File: src/rtl/mem_axi_bridge_pkg.sv
// Shared types and helpers for the cache-port to single-beat AXI4 bridge.
// Holds bus widths, size/response encodings, the FSM state type and strobe generation.
package mem_axi_bridge_pkg;

  localparam int W_ADDR = 32;
  localparam int W_DATA = 32;

  typedef enum logic [1:0] {
    MEM_B = 2'd0,
    MEM_H = 2'd1,
    MEM_W = 2'd2
  } mem_size_e;

  localparam logic [1:0] AXI_OKAY   = 2'b00;
  localparam logic [1:0] AXI_EXOKAY = 2'b01;
  localparam logic [1:0] AXI_SLVERR = 2'b10;
  localparam logic [1:0] AXI_DECERR = 2'b11;

  localparam logic [1:0] AXI_BURST_INCR = 2'b01;

  typedef enum logic [2:0] {
    ST_IDLE  = 3'd0,
    ST_RADDR = 3'd1,
    ST_RDATA = 3'd2,
    ST_WADDR = 3'd3,
    ST_WRESP = 3'd4,
    ST_DONE  = 3'd5
  } bridge_state_e;

  // Size code 3 is not a legal cache size; it is carried as a full word.
  function automatic logic [2:0] size_to_axsize(input logic [1:0] size);
    return (size == 2'd3) ? 3'd2 : {1'b0, size};
  endfunction

  function automatic logic [3:0] size_to_wstrb(input logic [1:0] size, input logic [1:0] addr_lo);
    logic [3:0] strb;
    case (size)
      MEM_B:   strb = 4'b0001 << addr_lo;
      MEM_H:   strb = addr_lo[1] ? 4'b1100 : 4'b0011;
      default: strb = 4'hF;
    endcase
    return strb;
  endfunction

endpackage

File: src/rtl/mem_axi_bridge.sv
// Responder for a cache memory port: each single-word request becomes one
// single-beat (len=0, INCR) AXI4 read or write; all outputs come from flops.
module mem_axi_bridge
  import mem_axi_bridge_pkg::*;
#(
  parameter logic [3:0] AXI_ID = 4'd0
) (
  input  logic              clk,
  input  logic              rst,
  // cache side
  input  logic              mem_en,
  input  logic              mem_we,
  input  logic [1:0]        mem_size,
  input  logic [W_ADDR-1:0] mem_addr,
  input  logic [W_DATA-1:0] mem_data_w,
  output logic [W_DATA-1:0] mem_data_r,
  output logic              mem_addr_o,
  output logic              mem_data_o,
  output logic              bus_err,
  // AR / R
  output logic [W_ADDR-1:0] axi_araddr,
  output logic [2:0]        axi_arsize,
  output logic [3:0]        axi_arid,
  output logic [7:0]        axi_arlen,
  output logic [1:0]        axi_arburst,
  output logic              axi_arvalid,
  input  logic              axi_arready,
  input  logic [W_DATA-1:0] axi_rdata,
  input  logic [1:0]        axi_rresp,
  input  logic              axi_rvalid,
  output logic              axi_rready,
  // AW / W / B
  output logic [W_ADDR-1:0] axi_awaddr,
  output logic [2:0]        axi_awsize,
  output logic [3:0]        axi_awid,
  output logic [7:0]        axi_awlen,
  output logic [1:0]        axi_awburst,
  output logic              axi_awvalid,
  input  logic              axi_awready,
  output logic [W_DATA-1:0] axi_wdata,
  output logic [3:0]        axi_wstrb,
  output logic              axi_wlast,
  output logic              axi_wvalid,
  input  logic              axi_wready,
  input  logic [1:0]        axi_bresp,
  input  logic              axi_bvalid,
  output logic              axi_bready
);

  bridge_state_e     state_q;
  logic [W_ADDR-1:0] addr_q;
  logic [W_DATA-1:0] wdata_q;
  logic [W_DATA-1:0] rdata_q;
  logic [2:0]        axsize_q;
  logic [3:0]        wstrb_q;
  logic              arvalid_q, rready_q;
  logic              awvalid_q, wvalid_q, bready_q;
  logic              mem_addr_o_q, mem_data_o_q, bus_err_q;

  // A write channel is still pending while its valid is up and not yet accepted.
  logic aw_pend_d, w_pend_d;
  always_comb begin
    aw_pend_d = awvalid_q & ~axi_awready;
    w_pend_d  = wvalid_q  & ~axi_wready;
  end

  always_ff @(posedge clk or posedge rst) begin
    if (rst) begin
      state_q      <= ST_IDLE;
      addr_q       <= '0;
      wdata_q      <= '0;
      rdata_q      <= '0;
      axsize_q     <= '0;
      wstrb_q      <= '0;
      arvalid_q    <= 1'b0;
      rready_q     <= 1'b0;
      awvalid_q    <= 1'b0;
      wvalid_q     <= 1'b0;
      bready_q     <= 1'b0;
      mem_addr_o_q <= 1'b0;
      mem_data_o_q <= 1'b0;
      bus_err_q    <= 1'b0;
    end else begin
      mem_addr_o_q <= 1'b0;
      mem_data_o_q <= 1'b0;
      case (state_q)
        ST_IDLE: begin
          if (mem_en) begin
            addr_q   <= mem_addr;
            wdata_q  <= mem_data_w;
            axsize_q <= size_to_axsize(mem_size);
            wstrb_q  <= size_to_wstrb(mem_size, mem_addr[1:0]);
            if (mem_we) begin
              awvalid_q <= 1'b1;
              wvalid_q  <= 1'b1;
              state_q   <= ST_WADDR;
            end else begin
              arvalid_q <= 1'b1;
              state_q   <= ST_RADDR;
            end
          end
        end
        ST_RADDR: begin
          if (axi_arready) begin
            arvalid_q    <= 1'b0;
            rready_q     <= 1'b1;
            mem_addr_o_q <= 1'b1;
            state_q      <= ST_RDATA;
          end
        end
        ST_RDATA: begin
          if (axi_rvalid) begin
            rready_q     <= 1'b0;
            rdata_q      <= axi_rdata;
            mem_data_o_q <= 1'b1;
            state_q      <= ST_DONE;
            if (axi_rresp != AXI_OKAY) bus_err_q <= 1'b1;
          end
        end
        ST_WADDR: begin
          awvalid_q <= aw_pend_d;
          wvalid_q  <= w_pend_d;
          if (!aw_pend_d && !w_pend_d) begin
            mem_addr_o_q <= 1'b1;
            bready_q     <= 1'b1;
            state_q      <= ST_WRESP;
          end
        end
        ST_WRESP: begin
          if (axi_bvalid) begin
            bready_q     <= 1'b0;
            mem_data_o_q <= 1'b1;
            state_q      <= ST_DONE;
            if (axi_bresp != AXI_OKAY) bus_err_q <= 1'b1;
          end
        end
        ST_DONE:  state_q <= ST_IDLE;
        default:  state_q <= ST_IDLE;
      endcase
    end
  end

  assign mem_data_r  = rdata_q;
  assign mem_addr_o  = mem_addr_o_q;
  assign mem_data_o  = mem_data_o_q;
  assign bus_err     = bus_err_q;

  assign axi_araddr  = addr_q;
  assign axi_arsize  = axsize_q;
  assign axi_arid    = AXI_ID;
  assign axi_arlen   = 8'd0;
  assign axi_arburst = AXI_BURST_INCR;
  assign axi_arvalid = arvalid_q;
  assign axi_rready  = rready_q;

  assign axi_awaddr  = addr_q;
  assign axi_awsize  = axsize_q;
  assign axi_awid    = AXI_ID;
  assign axi_awlen   = 8'd0;
  assign axi_awburst = AXI_BURST_INCR;
  assign axi_awvalid = awvalid_q;
  assign axi_wdata   = wdata_q;
  assign axi_wstrb   = wstrb_q;
  assign axi_wlast   = 1'b1;
  assign axi_wvalid  = wvalid_q;
  assign axi_bready  = bready_q;

endmodule

File: config.mk
export PLATFORM = asap7
export DESIGN_NAME = mem_axi_bridge
export DESIGN_NICKNAME = d
export VERILOG_FILES = /design/src/rtl/mem_axi_bridge_pkg.sv /design/src/rtl/mem_axi_bridge.sv
export SDC_FILE = /design/constraint.sdc
export NUM_CORES = 1
export LEC_CHECK = 0
export BUFFER_PORTS_ARGS = -buffer_cell BUFx2_ASAP7_75t_R
export CAP_MARGIN = 20
export CELL_PAD_IN_SITES_DETAIL_PLACEMENT = 1
export CELL_PAD_IN_SITES_GLOBAL_PLACEMENT = 1
export CORE_MARGIN = 1
export CORE_UTILIZATION = 37
export CORNER = TC
export DETAILED_ROUTE_END_ITERATION = 10
export GPL_TIMING_DRIVEN = 1
export PLACE_DENSITY = 0.82
export SLEW_MARGIN = 25
export SYNTH_ARGS = -nofsm -noshare
export SYNTH_HDL_FRONTEND = slang
export SYNTH_SLANG_ARGS = --single-unit
File: constraint.sdc
# times in ps, capacitances in fF
create_clock -name clk -period 440 [get_ports clk]
set_input_delay 44 -clock clk [delete_from_list [all_inputs] [get_ports clk]]
set_output_delay 44 -clock clk [all_outputs]
set_load 10 [all_outputs]
File: asap7_excerpts/config.mk
# From asap7/config.mk (excerpt)
# The design's config.mk overrides what is set with ?=.
export DONT_USE_CELLS          = *x1p*_ASAP7* *xp*_ASAP7*
export DONT_USE_CELLS          += SDF* ICG*
export IO_PLACER_H             ?= M4
export IO_PLACER_V             ?= M5
export PLACE_DENSITY ?= 0.60
export MIN_ROUTING_LAYER       ?= M2
export MIN_CLK_ROUTING_LAYER   ?= M4
export MAX_ROUTING_LAYER       ?= M7
File: asap7_excerpts/tech.lef
# From asap7/lef/asap7_tech_1x_201209.lef (excerpt)
LAYER M1
  TYPE ROUTING ;
  DIRECTION VERTICAL ;
  PITCH 0.036 ;
  WIDTH 0.018 ;
END M1
LAYER M2
  TYPE ROUTING ;
  DIRECTION HORIZONTAL ;
  WIDTH 0.018 ;
  PITCH 0.045 0.036 ;
END M2
LAYER M3
  TYPE ROUTING ;
  DIRECTION VERTICAL ;
  PITCH 0.036 ;
  WIDTH 0.018 ;
END M3
LAYER M4
  TYPE ROUTING ;
  DIRECTION HORIZONTAL ;
  PITCH 0.048 ;
  WIDTH 0.024 ;
END M4
LAYER M5
  TYPE ROUTING ;
  DIRECTION VERTICAL ;
  PITCH 0.048 ;
  WIDTH 0.024 ;
END M5
LAYER M6
  TYPE ROUTING ;
  DIRECTION HORIZONTAL ;
  PITCH 0.064 ;
  WIDTH 0.032 ;
END M6
LAYER M7
  TYPE ROUTING ;
  DIRECTION VERTICAL ;
  PITCH 0.064 ;
  WIDTH 0.032 ;
  TYPE ROUTING ;
  DIRECTION VERTICAL ;
END M7
# From asap7/lef/asap7sc7p5t_28_R_1x_220121a.lef (excerpt)
SITE asap7sc7p5t
  CLASS CORE ;
  SIZE 0.054 BY 0.270 ;
END asap7sc7p5t
File: asap7_excerpts/setRC.tcl
# From asap7/setRC.tcl (excerpt)
# kohm/um and fF/um, for estimates until the routed wires are extracted.
set_layer_rc -layer M2 -resistance 4.62311E-02 -capacitance 1.84542E-01
set_layer_rc -layer M3 -resistance 3.63251E-02 -capacitance 1.53955E-01
set_layer_rc -layer M4 -resistance 2.03083E-02 -capacitance 1.89434E-01
set_layer_rc -layer M5 -resistance 1.93005E-02 -capacitance 1.71593E-01
set_layer_rc -layer M6 -resistance 1.18619E-02 -capacitance 1.76146E-01
set_layer_rc -layer M7 -resistance 1.25311E-02 -capacitance 1.47030E-01
set_wire_rc -signal -resistance 3.23151E-02 -capacitance 1.73323E-01
set_wire_rc -clock -resistance 5.13971E-02 -capacitance 1.44549E-01
File: asap7_excerpts/cells.lib
/* Parts of the Liberty data used for synthesis and timing (excerpt, values as in the source). It
   holds, for a selection of cell families, the type with the most instances after synthesis of run
   1. It also covers part of the worst setup path after layout of run 1. Some of that path's arcs
   have their delay table, in full. All files have the units and conditions of the first. Everything
   else is left out. */
/* asap7/lib/NLDM/asap7sc7p5t_INVBUF_RVT_TT_nldm_220122.lib.gz */
library (asap7sc7p5t_INVBUF_RVT_TT_nldm_211120) {
  delay_model : table_lookup;
  capacitive_load_unit (1,ff);
  leakage_power_unit : "1pW";
  time_unit : "1ps";
  voltage_unit : "1V";
  nom_temperature : 25;
  nom_voltage : 0.7;
  operating_conditions (PVT_0P7V_25C) {
    process : 1;
    temperature : 25;
    voltage : 0.7;
  }
  lu_table_template (delay_template_7x7_x1) {
    variable_1 : input_net_transition;
    variable_2 : total_output_net_capacitance;
  }
  cell (BUFx2_ASAP7_75t_R) {
    area : 0.0729;
    leakage_power () {
      value : 136.426;
    }
    pin (Y) {
      direction : output;
      function : "A";
    }
    pin (A) {
      direction : input;
      capacitance : 0.534279;
    }
  }
  cell (BUFx6f_ASAP7_75t_R) {
    area : 0.1458;
    pin (Y) {
      direction : output;
      function : "A";
      timing () {
        related_pin : "A";
        timing_sense : positive_unate;
        timing_type : combinational;
        cell_fall (delay_template_7x7_x1) {
          index_1 ("5, 10, 20, 40, 80, 160, 320");
          index_2 ("2.88, 5.76, 11.52, 23.04, 46.08, 92.16, 184.32");
          values ( \
            "15.8558, 18.1043, 21.8641, 28.5753, 41.4033, 66.7055, 117.228", \
            "17.6858, 19.9362, 23.7036, 30.4251, 43.2495, 68.5685, 119.083", \
            "21.2604, 23.4789, 27.2467, 33.9522, 46.7578, 72.028, 122.543", \
            "27.2737, 29.6023, 33.501, 40.2615, 53.0502, 78.4474, 128.971", \
            "35.5785, 38.1133, 42.1747, 49.1103, 61.9839, 87.2891, 137.748", \
            "46.8189, 49.6562, 54.0969, 61.3466, 74.2953, 99.6163, 150.213", \
            "62.2754, 65.5446, 70.569, 78.3292, 91.6669, 116.761, 167" \
          );
        }
      }
    }
    pin (A) {
      direction : input;
      capacitance : 1.20287;
    }
  }
  cell (INVx1_ASAP7_75t_R) {
    area : 0.04374;
    leakage_power () {
      value : 51.1588;
    }
    pin (Y) {
      direction : output;
      function : "!A";
    }
    pin (A) {
      direction : input;
      capacitance : 0.619928;
    }
  }
}
/* asap7/lib/NLDM/asap7sc7p5t_OA_RVT_TT_nldm_211120.lib.gz */
library (asap7sc7p5t_OA_RVT_TT_nldm_211120) {
  cell (OA21x2_ASAP7_75t_R) {
    area : 0.10206;
    leakage_power () {
      value : 177.822;
    }
    pin (Y) {
      direction : output;
      function : "(A1 * B) + (A2 * B)";
    }
    pin (A1) {
      direction : input;
      capacitance : 0.554684;
    }
    pin (A2) {
      direction : input;
      capacitance : 0.584891;
    }
    pin (B) {
      direction : input;
      capacitance : 0.572654;
    }
  }
}
/* asap7/lib/NLDM/asap7sc7p5t_SEQ_RVT_TT_nldm_220123.lib */
library (asap7sc7p5t_SEQ_RVT_TT_nldm_220123) {
  cell (DFFASRHQNx1_ASAP7_75t_R) {
    area : 0.37908;
    leakage_power () {
      value : 288.555;
    }
    pin (QN) {
      direction : output;
      function : "IQN";
    }
    pin (CLK) {
      direction : input;
      capacitance : 0.462899;
    }
    pin (D) {
      direction : input;
      capacitance : 0.561679;
    }
    pin (RESETN) {
      direction : input;
      capacitance : 0.73979;
    }
    pin (SETN) {
      direction : input;
      capacitance : 1.07945;
    }
    ff (IQN,IQNN) {
      clear : "!SETN";
      clocked_on : "CLK";
      next_state : "!D";
      preset : "!RESETN";
    }
  }
}
/* asap7/lib/NLDM/asap7sc7p5t_SIMPLE_RVT_TT_nldm_211120.lib.gz */
library (asap7sc7p5t_SIMPLE_RVT_TT_nldm_211120) {
  lu_table_template (delay_template_7x7_x1) {
    variable_1 : input_net_transition;
    variable_2 : total_output_net_capacitance;
  }
  cell (OR2x2_ASAP7_75t_R) {
    area : 0.08748;
    leakage_power () {
      value : 150.186;
    }
    pin (Y) {
      direction : output;
      function : "(A) + (B)";
    }
    pin (A) {
      direction : input;
      capacitance : 0.506717;
    }
    pin (B) {
      direction : input;
      capacitance : 0.520764;
    }
  }
  cell (OR4x1_ASAP7_75t_R) {
    area : 0.10206;
    pin (Y) {
      direction : output;
      function : "(A) + (B) + (C) + (D)";
      timing () {
        related_pin : "C";
        timing_sense : positive_unate;
        timing_type : combinational;
        cell_fall (delay_template_7x7_x1) {
          index_1 ("5, 10, 20, 40, 80, 160, 320");
          index_2 ("0.72, 1.44, 2.88, 5.76, 11.52, 23.04, 46.08");
          values ( \
            "35.9731, 40.037, 46.6531, 57.6871, 77.3839, 115.103, 189.812", \
            "37.0221, 41.0928, 47.6996, 58.7343, 78.4318, 116.153, 190.878", \
            "39.0437, 43.1296, 49.7185, 60.7637, 80.4681, 118.192, 192.902", \
            "42.902, 46.9748, 53.553, 64.5761, 84.3151, 121.999, 196.723", \
            "48.9047, 53.1594, 59.9944, 71.2785, 91.1183, 128.847, 203.599", \
            "57.799, 62.252, 69.3914, 80.9664, 101.113, 139.253, 214.079", \
            "72.4638, 77.395, 85.0351, 97.0847, 117.632, 155.857, 231.049" \
          );
        }
      }
    }
    pin (A) {
      direction : input;
      capacitance : 0.596175;
    }
    pin (B) {
      direction : input;
      capacitance : 0.551855;
    }
    pin (C) {
      direction : input;
      capacitance : 0.547777;
    }
    pin (D) {
      direction : input;
      capacitance : 0.567232;
    }
  }
}
After elaboration in Yosys (flattened, before gate mapping)
Index checks and enable logic that the tools add are counted.
{"block": "op_classes", "n_eq_ne": 15, "shifts": 1, "mux": 35, "n_bitwise": 4, "reduce_logical": 20}
{"operator": "$ne A2 B2 Y1 const B", "n": 9}
{"operator": "$mux W1", "n": 17}
{"operator": "$pmux W1 S2", "n": 8}
{"operator": "$mux W3", "n": 5}
{"operator": "$pmux W3 S5", "n": 1}
{"operator": "$reduce_bool A2 Y1", "n": 7}
{"operator": "$reduce_and A5 Y1", "n": 2}
{"operator": "$reduce_and A3 Y1", "n": 3}
{"operator": "$pmux W4 S2", "n": 1}
{"operator": "$eq A3 B2 Y1 const B", "n": 2}
{"operator": "$mux W2", "n": 2}
{"operator": "$mux W4", "n": 1}
{"operator": "$reduce_and A2 Y1", "n": 2}
{"operator": "$reduce_and A4 Y1", "n": 1}
{"operator": "$shl A1 B2 Y4 const A", "n": 1}
{"operator": "$eq A3 B1 Y1 const B", "n": 1}
{"operator": "$eq A3 B3 Y1 const B", "n": 1}
{"operator": "$logic_not A3 Y1", "n": 1}
{"operator": "$and A1 B1 Y1", "n": 2}
{"operator": "$eq A2 B1 Y1 const B", "n": 1}
{"operator": "$eq A2 B2 Y1 const B", "n": 1}
{"operator": "$logic_not A1 Y1", "n": 2}
{"operator": "$logic_not A2 Y1", "n": 1}
{"operator": "$not A1 Y1", "n": 2}
{"operator": "$logic_and A1 B1 Y1", "n": 1}
{"block": "totals", "register_bits": 114, "in_bits": 111, "output_inout_bits": 175, "word_cells": 89}

Depth between registers and ports, before layout
Gate-level depths: netlist of run 1.
{"block": "depth", "word_depth": 6, "mapped_depth": 7, "depth_no_buf": 4}

Least setup slack after synthesis of run 1
Ideal clock, no wire load.
{"block": "synth_path", "path_kind": "reg2reg", "from": "register state_q[1]", "to": "register addr_q[31] (netlist: axi_araddr[31])", "setup_time_ps": 20.2, "arrival_time_ps": 218.1, "required_ps": 419.8, "slack_ps": 201.7, "path_stages_with_launch": 7, "n_path_buf": 2, "synth_period_minus_slack_ps": 238.3, "path_cell_list": "DFFASRHQNx1 AND2x2 NAND2x2 BUFx3 BUFx3 OR2x2 OA21x2"}
{"block": "synth_via", "elab_chain_cells": 2}
{"item": "start, declared", "line_no": "mem_axi_bridge.sv:50", "rtl": "bridge_state_e state_q;"}
{"item": "start signal, assigned", "line_no": "mem_axi_bridge.sv:69", "rtl": "state_q <= ST_IDLE;"}
{"item": "start signal, assigned", "line_no": "mem_axi_bridge.sv:96", "rtl": "state_q <= ST_WADDR;"}
{"item": "start signal, assigned", "line_no": "mem_axi_bridge.sv:99", "rtl": "state_q <= ST_RADDR;"}
{"item": "$logic_not A3 Y1", "line_no": "mem_axi_bridge.sv:86", "rtl": "case (state_q)"}
{"item": "$reduce_and A2 Y1 (no line)"}
{"item": "end signal, assigned", "line_no": "mem_axi_bridge.sv:89", "rtl": "addr_q <= mem_addr;"}
{"item": "end, declared", "line_no": "mem_axi_bridge.sv:51", "rtl": "logic [W_ADDR-1:0] addr_q;"}
Every way passes these cells.
A chain may end at the register's enable or synchronous reset.

Worst setup path after layout of run 1
{"block": "layout_path", "from": "register state_q[0]", "to": "register rdata_q[20] (netlist: mem_data_r[20])"}
{"block": "layout_via", "elab_chain_cells": 2}
{"item": "$eq A3 B2 Y1", "line_no": "mem_axi_bridge.sv:86"}
{"item": "$reduce_and A2 Y1 (no line)"}
{"item": "end signal, assigned", "line_no": "mem_axi_bridge.sv:114", "rtl": "rdata_q <= axi_rdata;"}
{"item": "end, declared", "line_no": "mem_axi_bridge.sv:53", "rtl": "logic [W_DATA-1:0] rdata_q;"}
Every way passes these cells.

Use of the excerpt's cells after synthesis of run 1
{"lib_cell": "INVx1", "n": 119, "total_area_um2": 5.205}
{"lib_cell": "DFFASRHQNx1", "n": 113, "total_area_um2": 42.836}
{"lib_cell": "OA21x2", "n": 103, "total_area_um2": 10.512}
{"lib_cell": "BUFx2", "n": 73, "total_area_um2": 5.322}
{"lib_cell": "OR2x2", "n": 64, "total_area_um2": 5.599}
{"lib_cell": "OR4x1", "n": 5, "total_area_um2": 0.510}
{"lib_cell": "BUFx6f", "n": 3, "total_area_um2": 0.437}
{"lib_cell": "types not in the excerpt (24)", "n": 103, "total_area_um2": 10.206}
{"lib_cell": "all cells", "n": 583, "total_area_um2": 80.627}

Worst setup path after layout of run 1, arc by arc
With extracted wires. A load is pins plus wire; the timer also models wire resistance, so a delay can differ from the table's value at that load.
{"block": "layout_launch", "path_kind": "reg2reg", "launch_clk_at_ps": 83.0}
{"lib_cell": "DFFASRHQNx1", "arc": "CLK -> QN", "edges": "rise -> rise", "input_wire_delay_ps": 0.0, "input_slew_ps": 14.4, "output_load_fF": 7.57, "cell_delay_ps": 89.7, "t_out_ps": 172.7}
{"lib_cell": "INVx1", "arc": "A -> Y", "edges": "rise -> fall", "input_wire_delay_ps": 0.5, "input_slew_ps": 80.8, "output_load_fF": 9.49, "cell_delay_ps": 60.4, "t_out_ps": 233.6}
{"lib_cell": "OR4x1", "arc": "C -> Y", "edges": "fall -> fall", "input_wire_delay_ps": 0.4, "input_slew_ps": 81.7, "output_load_fF": 1.30, "cell_delay_ps": 52.5, "t_out_ps": 286.5}
{"lib_cell": "BUFx6f", "arc": "A -> Y", "edges": "fall -> fall", "input_wire_delay_ps": 0.1, "input_slew_ps": 19.3, "output_load_fF": 59.13, "cell_delay_ps": 32.4, "t_out_ps": 319.0}
{"lib_cell": "NAND2x1", "arc": "B -> Y", "edges": "fall -> rise", "input_wire_delay_ps": 44.4, "input_slew_ps": 152.9, "output_load_fF": 1.32, "cell_delay_ps": 39.8, "t_out_ps": 403.1}
{"lib_cell": "OA21x2", "arc": "B -> Y", "edges": "rise -> rise", "input_wire_delay_ps": 0.2, "input_slew_ps": 43.5, "output_load_fF": 0.98, "cell_delay_ps": 28.6, "t_out_ps": 431.9}
{"block": "layout_capture", "arrival_time_ps": 432.1, "required_ps": 502.4, "slack_ps": 70.3}

==> impl_results.md, run 1 <==
* FF-to-FF Start: state_q[0]
* Pwr Density at 20920 mW/mm²
* # nets final at 1157
* Min Tclk post-route at 369.7 ps
* Clock buffer depth at 2
* Clock buffer count from CTS at 17
* Synth area leader: DFFASRHQNx1
* Max FO, Critical Path at 65
* Fin crit share at 0.8402
* Setup TNS at 0 ps
* Highest Clock Rate at 2705 MHz
* Crit path DAT at 432 ps
* Final Power at 2.447 mW
* CTS HTree Levels at 4
* Least-Margin Pin Slew at 166.8 ps
* Yosys cell types at 31
* Min-delay src: axi_rvalid
* Rel. slew slack at 0.4789
* Final setup skew at 5.463 ps
* Leakage at 87.56 nW
* Largest net degree at the start of global routing at 71
* Yosys warning total at 1
* Data required, critical path at 502 ps
* Dpl hpwl at 1554 µm
* Share of post-route cells with drive strength above 1 at 0.5690
* Worst VDD drop at 0.005692 V
* CTS tree: done
* DR vias/cell at 5.778
* Vias in the first global route at 6799
* Final hold violation count at 0
* Die Ht at 16.76 µm
* Total clock sinks at 113
* I/O Buffers at 254
* Die width at 16.76 µm
* Post-Layout Cell Count at 1166
* Worst Setup Start Kind: flop
* Root buffer cell: BUFx4
* Synth async-reset ratio at 1.000
* RSZ-0062 raised after global routing: false
* Via Count at 6737
* Synth top area cells: DFFASRHQNx1 53%, OA21x2 13%, OR2x2 6.9%, BUFx2 6.6%, INVx1 6.5%
* Number of cells produced by synthesis at 583
* Worst setup EP type: flop
* Sequential share of the synthesized area at 0.5313
* R2r setup slk at 70 ps
* Tot GR Track Use at 0.09650
* Seq cells post-synth at 113
* DRC at 0
* Most frequent cell after synthesis: INVx1
* Post-DR wirelength/cell at 2.027 µm
* # placed instances at 1003
* Hold Path Class: primary input to flop
* Critical path class: flop to flop
* Core region area at 214.2 µm²
* IO Count at 286
* Post-CTS resize count at 0
* Total grt overflow at 0
* Hold path depth at 3
* Worst reg2reg endpoint: mem_data_r[20]
* Antenna viol nets, final at 0
* R2R depth at 5
* Worst-path clk slew at 14 ps
* Drt first pass iters at 4
* Post-Route WL at 2363 µm
* Gpl congestion at 0.5452
* Max-cap viol count at 0
* Critical Path Source: state_q[0]
* Row cnt at 54
* Initial Util at 0.3765
* Ant diodes at 0
* Hold endpoint: mem_data_o
* Share of the synthesized area in the top cell type at 0.5313
* Synth Cell Area at 80.63 µm²
* Worst skew pair latency at 83 ps
* Status: completed
* Post-synth top cells: 119 x INVx1, 113 x DFFASRHQNx1, 103 x OA21x2, 73 x BUFx2, 64 x OR2x2
* Final Setup Violations at 0
* Layout area overhead at 45.12%
* Top FF cell, synth: DFFASRHQNx1
* Final Util at 0.5464
* First-pass GRT wire length at 3455 µm
* Mean post-synth cell area at 0.1383 µm²
* Die area at 280.9 µm²
* Slew Viols, Final at 0
* Iter 0 DRT Violations at 80
## cell families after synthesis
kind of cell | count (synthesis) | share of synthesized area
DFF | 113 | 0.5313
other | 2 | 0.001085
AOI/OAI and AO/OA | 130 | 0.1687
buffers and inverters | 211 | 0.1573
and+or+nand+nor | 127 | 0.1416
## sequential cells by signal (all words and copies together) (netlist names)
| signal | flops |
|---|---|
| axi_arsize | 2 |
| bus_err | 1 |
| axi_araddr | 32 |
| state_q | 3 |
| axi_wdata | 32 |
| axi_arvalid | 1 |
| mem_addr_o | 1 |
| mem_data_o | 1 |
| axi_wstrb | 4 |
| mem_data_r | 32 |
| axi_awvalid | 1 |
| axi_bready | 1 |
| axi_wvalid | 1 |
| axi_rready | 1 |
## what timing repair did
action	in CTS	in global routing
hold endpoints to repair	140	28
hold buffers	104	28
setup buffers	0	0
setup endpoints to repair	0	0
## cell type report
cell class,instances,area (µm²)
Fill cell,1623,97.15
Sequential cell,113,42.84
Timing Repair Buffer,393,29.04
Multi-Input combinational cell,257,25.02
Tie cell,144,6.299
Inverter,120,5.293
Clock buffer,25,4.884
Tap cell,108,3.149
Clock inverter,6,0.4811
## worst max path at each step
stage / end / slack, ps / cells after the start
global route: mem_data_r[1] / 87 / 5
finish: mem_data_r[20] / 70 / 5
detailed placement: mem_data_r[25] / 109 / 5
global placement: mem_data_r[21] / 118 / 5
floorplan: axi_araddr[0] / 94 / 1
CTS: mem_data_r[25] / 104 / 5
## metrics by stage
step	cell area (µm²)	setup slack (ps)	hold slack (ps)
after floorplan	86.84	93.91	51.90
after global placement	102.0	118.2	57.89
after detailed placement	102.0	108.9	58.68
after CTS	115.0	104.5	0.003893
after global routing	117.0	86.74	-0.5179
final	117.0	70.30	3.191
## per-layer routing
metal | GRT usage | wire length (µm)
M4 | 0.03796 | 182
M2 | 0.1754 | 745
M7 | 0 | 0
M6 | 0 | 0
M5 | 0.04322 | 173
M3 | 0.2137 | 1262
## worst max-delay path, stage by stage (launching register included)
cell	delay, ps
DFFASRHQNx1	90
INVx1	60
OR4x1	52
BUFx6f	32
NAND2x1	40
OA21x2	29
## power breakdown
group	internal [mW]	switching [mW]	total, mW
combinational	0.438	1.04	1.48
clock	0.232	0.130	0.362
sequential	0.531	0.0731	0.604
total	1.20	1.25	2.45
## placed cells by master, fill, tap and decap left out, drive strengths merged
cell type / Yosys / layout
AND2: 4 / 4
AND3: 6 / 6
AND4: 4 / 4
AND5: 2 / 2
AO21: 11 / 11
AO211: 1 / 1
AO32: 2 / 2
AOI21: 5 / 5
AOI211: 1 / 1
AOI22: 1 / 1
BUF: 91 / 418
DFFASRHQN: 113 / 113
INV: 120 / 126
NAND2: 37 / 37
NOR2: 1 / 1
OA21: 103 / 103
OA211: 2 / 2
OA22: 1 / 1
OAI21: 2 / 2
OAI22: 1 / 1
OR2: 64 / 64
OR3: 4 / 4
OR4: 5 / 5
TIEHI: 1 / 116
TIELO: 1 / 28
Note: power is estimated with default switching activity, not from simulation.
==> inputs of run 2 (changes only) <==
==> constraint.sdc (replaced) <==
# times in ps, capacitances in fF
create_clock -name clk -period 347 [get_ports clk]
set_input_delay 34.7 -clock clk [delete_from_list [all_inputs] [get_ports clk]]
set_output_delay 34.7 -clock clk [all_outputs]
set_load 10 [all_outputs]
==> run 2 against run 1 <==
Global-route usage rose by 0.52 points. Sequential power increased by 27%. Wire length grew 0.38%. Cell count increased by 1.3%. Setup slack worse by 31 ps. Fmax increased by 20%. Largest cell class unchanged.
==> impl_results.md, run 2 (synthesis gave the netlist of run 1 again) <==
* Status: completed
* Drt first pass iters at 3 (-1)
* Initial Util at 0.3765 (unchanged)
* Most frequent cells in the layout: 398 x BUFx2, 118 x INVx1, 116 x TIEHIx1, 113 x DFFASRHQNx1, 103 x OA21x2
* Root buffer cell: BUFx4
* Worst-path clk slew at 15 ps (about the same)
* Pre-CTS setup slack at 55.80 ps (-53.10 ps)
* Rel. slew slack at 0.5923 (+0.1134)
* Worst skew pair latency at 82 ps (about the same)
* Setup Fix Bufs, Post-CTS at 0 (unchanged)
* RSZ-0062 raised after global routing: false
* Data required, critical path at 409 ps (-94 ps)
* DRC at 0 (unchanged)
* Cell Chain, Critical Path: BUFx3 -> INVx2 -> OR4x1 -> BUFx6f -> NAND2x1 -> OA21x2
* Die Ht at 16.76 µm (unchanged)
* Hold Path Class: primary input to flop
* CP max-delay cell: DFFASRHQNx1
* Total clock sinks at 113 (unchanged)
* DR vias/cell at 5.751 (-0.46%)
* Final Setup Violations at 0 (unchanged)
* CTS tree: done
* Die width at 16.76 µm (unchanged)
* Final hold violation count at 0 (unchanged)
* Filler cells at 1648 (+1.5%)
* Crit-path max cell delay at 75 ps (-15 ps)
* Die area at 280.9 µm² (unchanged)
* M3 WL at 1261 µm (about the same)
* Layout area overhead at 47.32%
* CP bufs+invs at 3 (+1)
* Clock buffer count from CTS at 17 (unchanged)
* Share of post-route cells with drive strength above 1 at 0.5750 (+0.006025)
* First-pass GRT wire length at 3626 µm (+4.9%)
* R2r setup slk at 39 ps (-31 ps)
* Gpl congestion at 0.5350 (-1.9%)
* Pwr Density at 26180 mW/mm² (+25%)
* Clock buffer depth at 2 (unchanged)
* Fin crit share at 0.8878 (+0.04761)
* Setup TNS at 0 ps (unchanged)
* Core region area at 214.2 µm² (unchanged)
* M4 WL post-DR at 176 µm (-3.3%)
* Ant diodes at 0 (unchanged)
* Worst reg2reg endpoint: mem_data_r[0]
* Post-CTS resize count at 0 (unchanged)
* Dpl hpwl at 1539 µm (-0.99%)
* Leakage at 89.96 nW (+2.7%)
* Worst Setup Start Kind: flop
* M2 WL at 750 µm (+0.67%)
* Max-cap viol count at 0 (unchanged)
* Iter 0 DRT Violations at 109 (+36%)
* Crit path DAT at 370 ps (-62 ps)
* Critical Path Source: state_q[2]
* Least-Margin Pin Slew at 130.5 ps (-36.30 ps)
* Hold buffer count at CTS at 139 (+34%)
* Critical path class: flop to flop
* Final setup skew at 5.714 ps (+0.2510 ps)
* Via Count at 6792 (+0.82%)
* Placed cell area at 102.2 µm² (+0.20%)
* R2R depth at 6 (+1)
* Highest Clock Rate at 3246 MHz (+20%)
* I/O Buffers at 254 (unchanged)
* Final Util at 0.5547 (+0.008306)
* Final setup margin at 38.92 ps (-31.38 ps)
* Antenna viol nets, final at 0 (unchanged)
* Slew Viols, Final at 0 (unchanged)
* FF-to-FF Start: state_q[2]
* Final Instance Area at 118.8 µm² (+1.5%)
* IO Count at 286 (unchanged)
* Min Tclk post-route at 308.1 ps (-61.62 ps)
* CTS HTree Levels at 4 (unchanged)
* Tot GR Track Use at 0.1017 (+0.005203)
* Post-Route WL at 2372 µm (+0.38%)
* Largest net degree at the start of global routing at 114 (+61%)
* Crit path max-delay family: buffers and inverters
* Total grt overflow at 0 (unchanged)
* Worst setup EP type: flop
* Vias in the first global route at 7032 (+3.4%)
* CP Depth at 6 (+1)
* Row cnt at 54 (unchanged)
* Max FO, Critical Path at 65 (unchanged)
* Worst VDD drop at 0.006570 V (+15%)
* Post-DR wirelength/cell at 2.008 µm (-0.89%)
* # nets final at 1172 (+1.3%)
* Critical path capture point: mem_data_r[0]
* Most common cell after layout, fill and taps aside: BUFx2
[run 2: cell types whose count changed in the layout (fill, tap and decap cells not counted), sizes merged]
| cell | delta |
|---|---|
| BUF | +16 |
| INV | -1 |
[run 2: worst min-delay path by stage]
stage                 startpoint            to  slack (ps)  depth (start not counted)
floorplan                 mem_we   axi_awvalid          43                          1
global placement    axi_wstrb[2]  axi_wstrb[2]          58                          1
detailed placement  axi_wstrb[2]  axi_wstrb[2]          58                          1
CTS                   axi_wready    axi_wvalid           1                          4
global route         axi_arready    axi_rready         0.7                          3
finish               axi_arready    axi_rready           3                          3
[run 2: per-stage QoR]
| step | power, mW | hold slack (ps) | cells |
|---|---|---|---|
| 2_1_floorplan | 2.331 | 42.60 | 725 |
| 3_3_place_gp | 2.600 | 57.99 | 1006 |
| 3_5_place_dp | 2.613 | 58.32 | 1006 |
| 4_1_cts | 3.103 | 1.303 | 1176 |
| 5_1_grt | 3.192 | 0.7269 | 1181 |
| 6_report | 3.110 | 3.364 | 1181 |
[run 2: power breakdown]
| group | internal [mW] | leakage, nW | switching [mW] |
|---|---|---|---|
| clock | 0.292 | 7.72 | 0.166 |
| combinational | 0.563 | 61.0 | 1.32 |
| sequential | 0.673 | 21.2 | 0.0937 |
| total | 1.53 | 90.0 | 1.58 |
[run 2: cell type report]
type                    instances  area, µm²  share of cell area
multi-input cells             257      25.02              0.2106
tie cells                     144      6.299             0.05303
clock buffers                  26      4.884             0.04112
repair buffers                408      30.85              0.2597
inverters                     120      5.293             0.04456
flip-flops and latches        113      42.84              0.3606
well taps                     108      3.149             0.02651
clock inverters                 5     0.4520            0.003805
[run 2: worst register-to-register path: cells and delay by family (launching register included)]
family / cells / stage delay, ps
flops: 1 / 75
simple gates: 2 / 97
compound gates: 1 / 26
buf+inv: 3 / 90
[run 2: routing by layer]
layer / vias up / track usage / part of all wire
M1: 2533 / - / -
M3: 446 / 0.2293 / 0.53
M4: 207 / 0.03045 / 0.074
M6: 0 / 0 / 0
M7: - / 0 / 0
M2: 3606 / 0.1857 / 0.32
M5: 0 / 0.04912 / 0.077
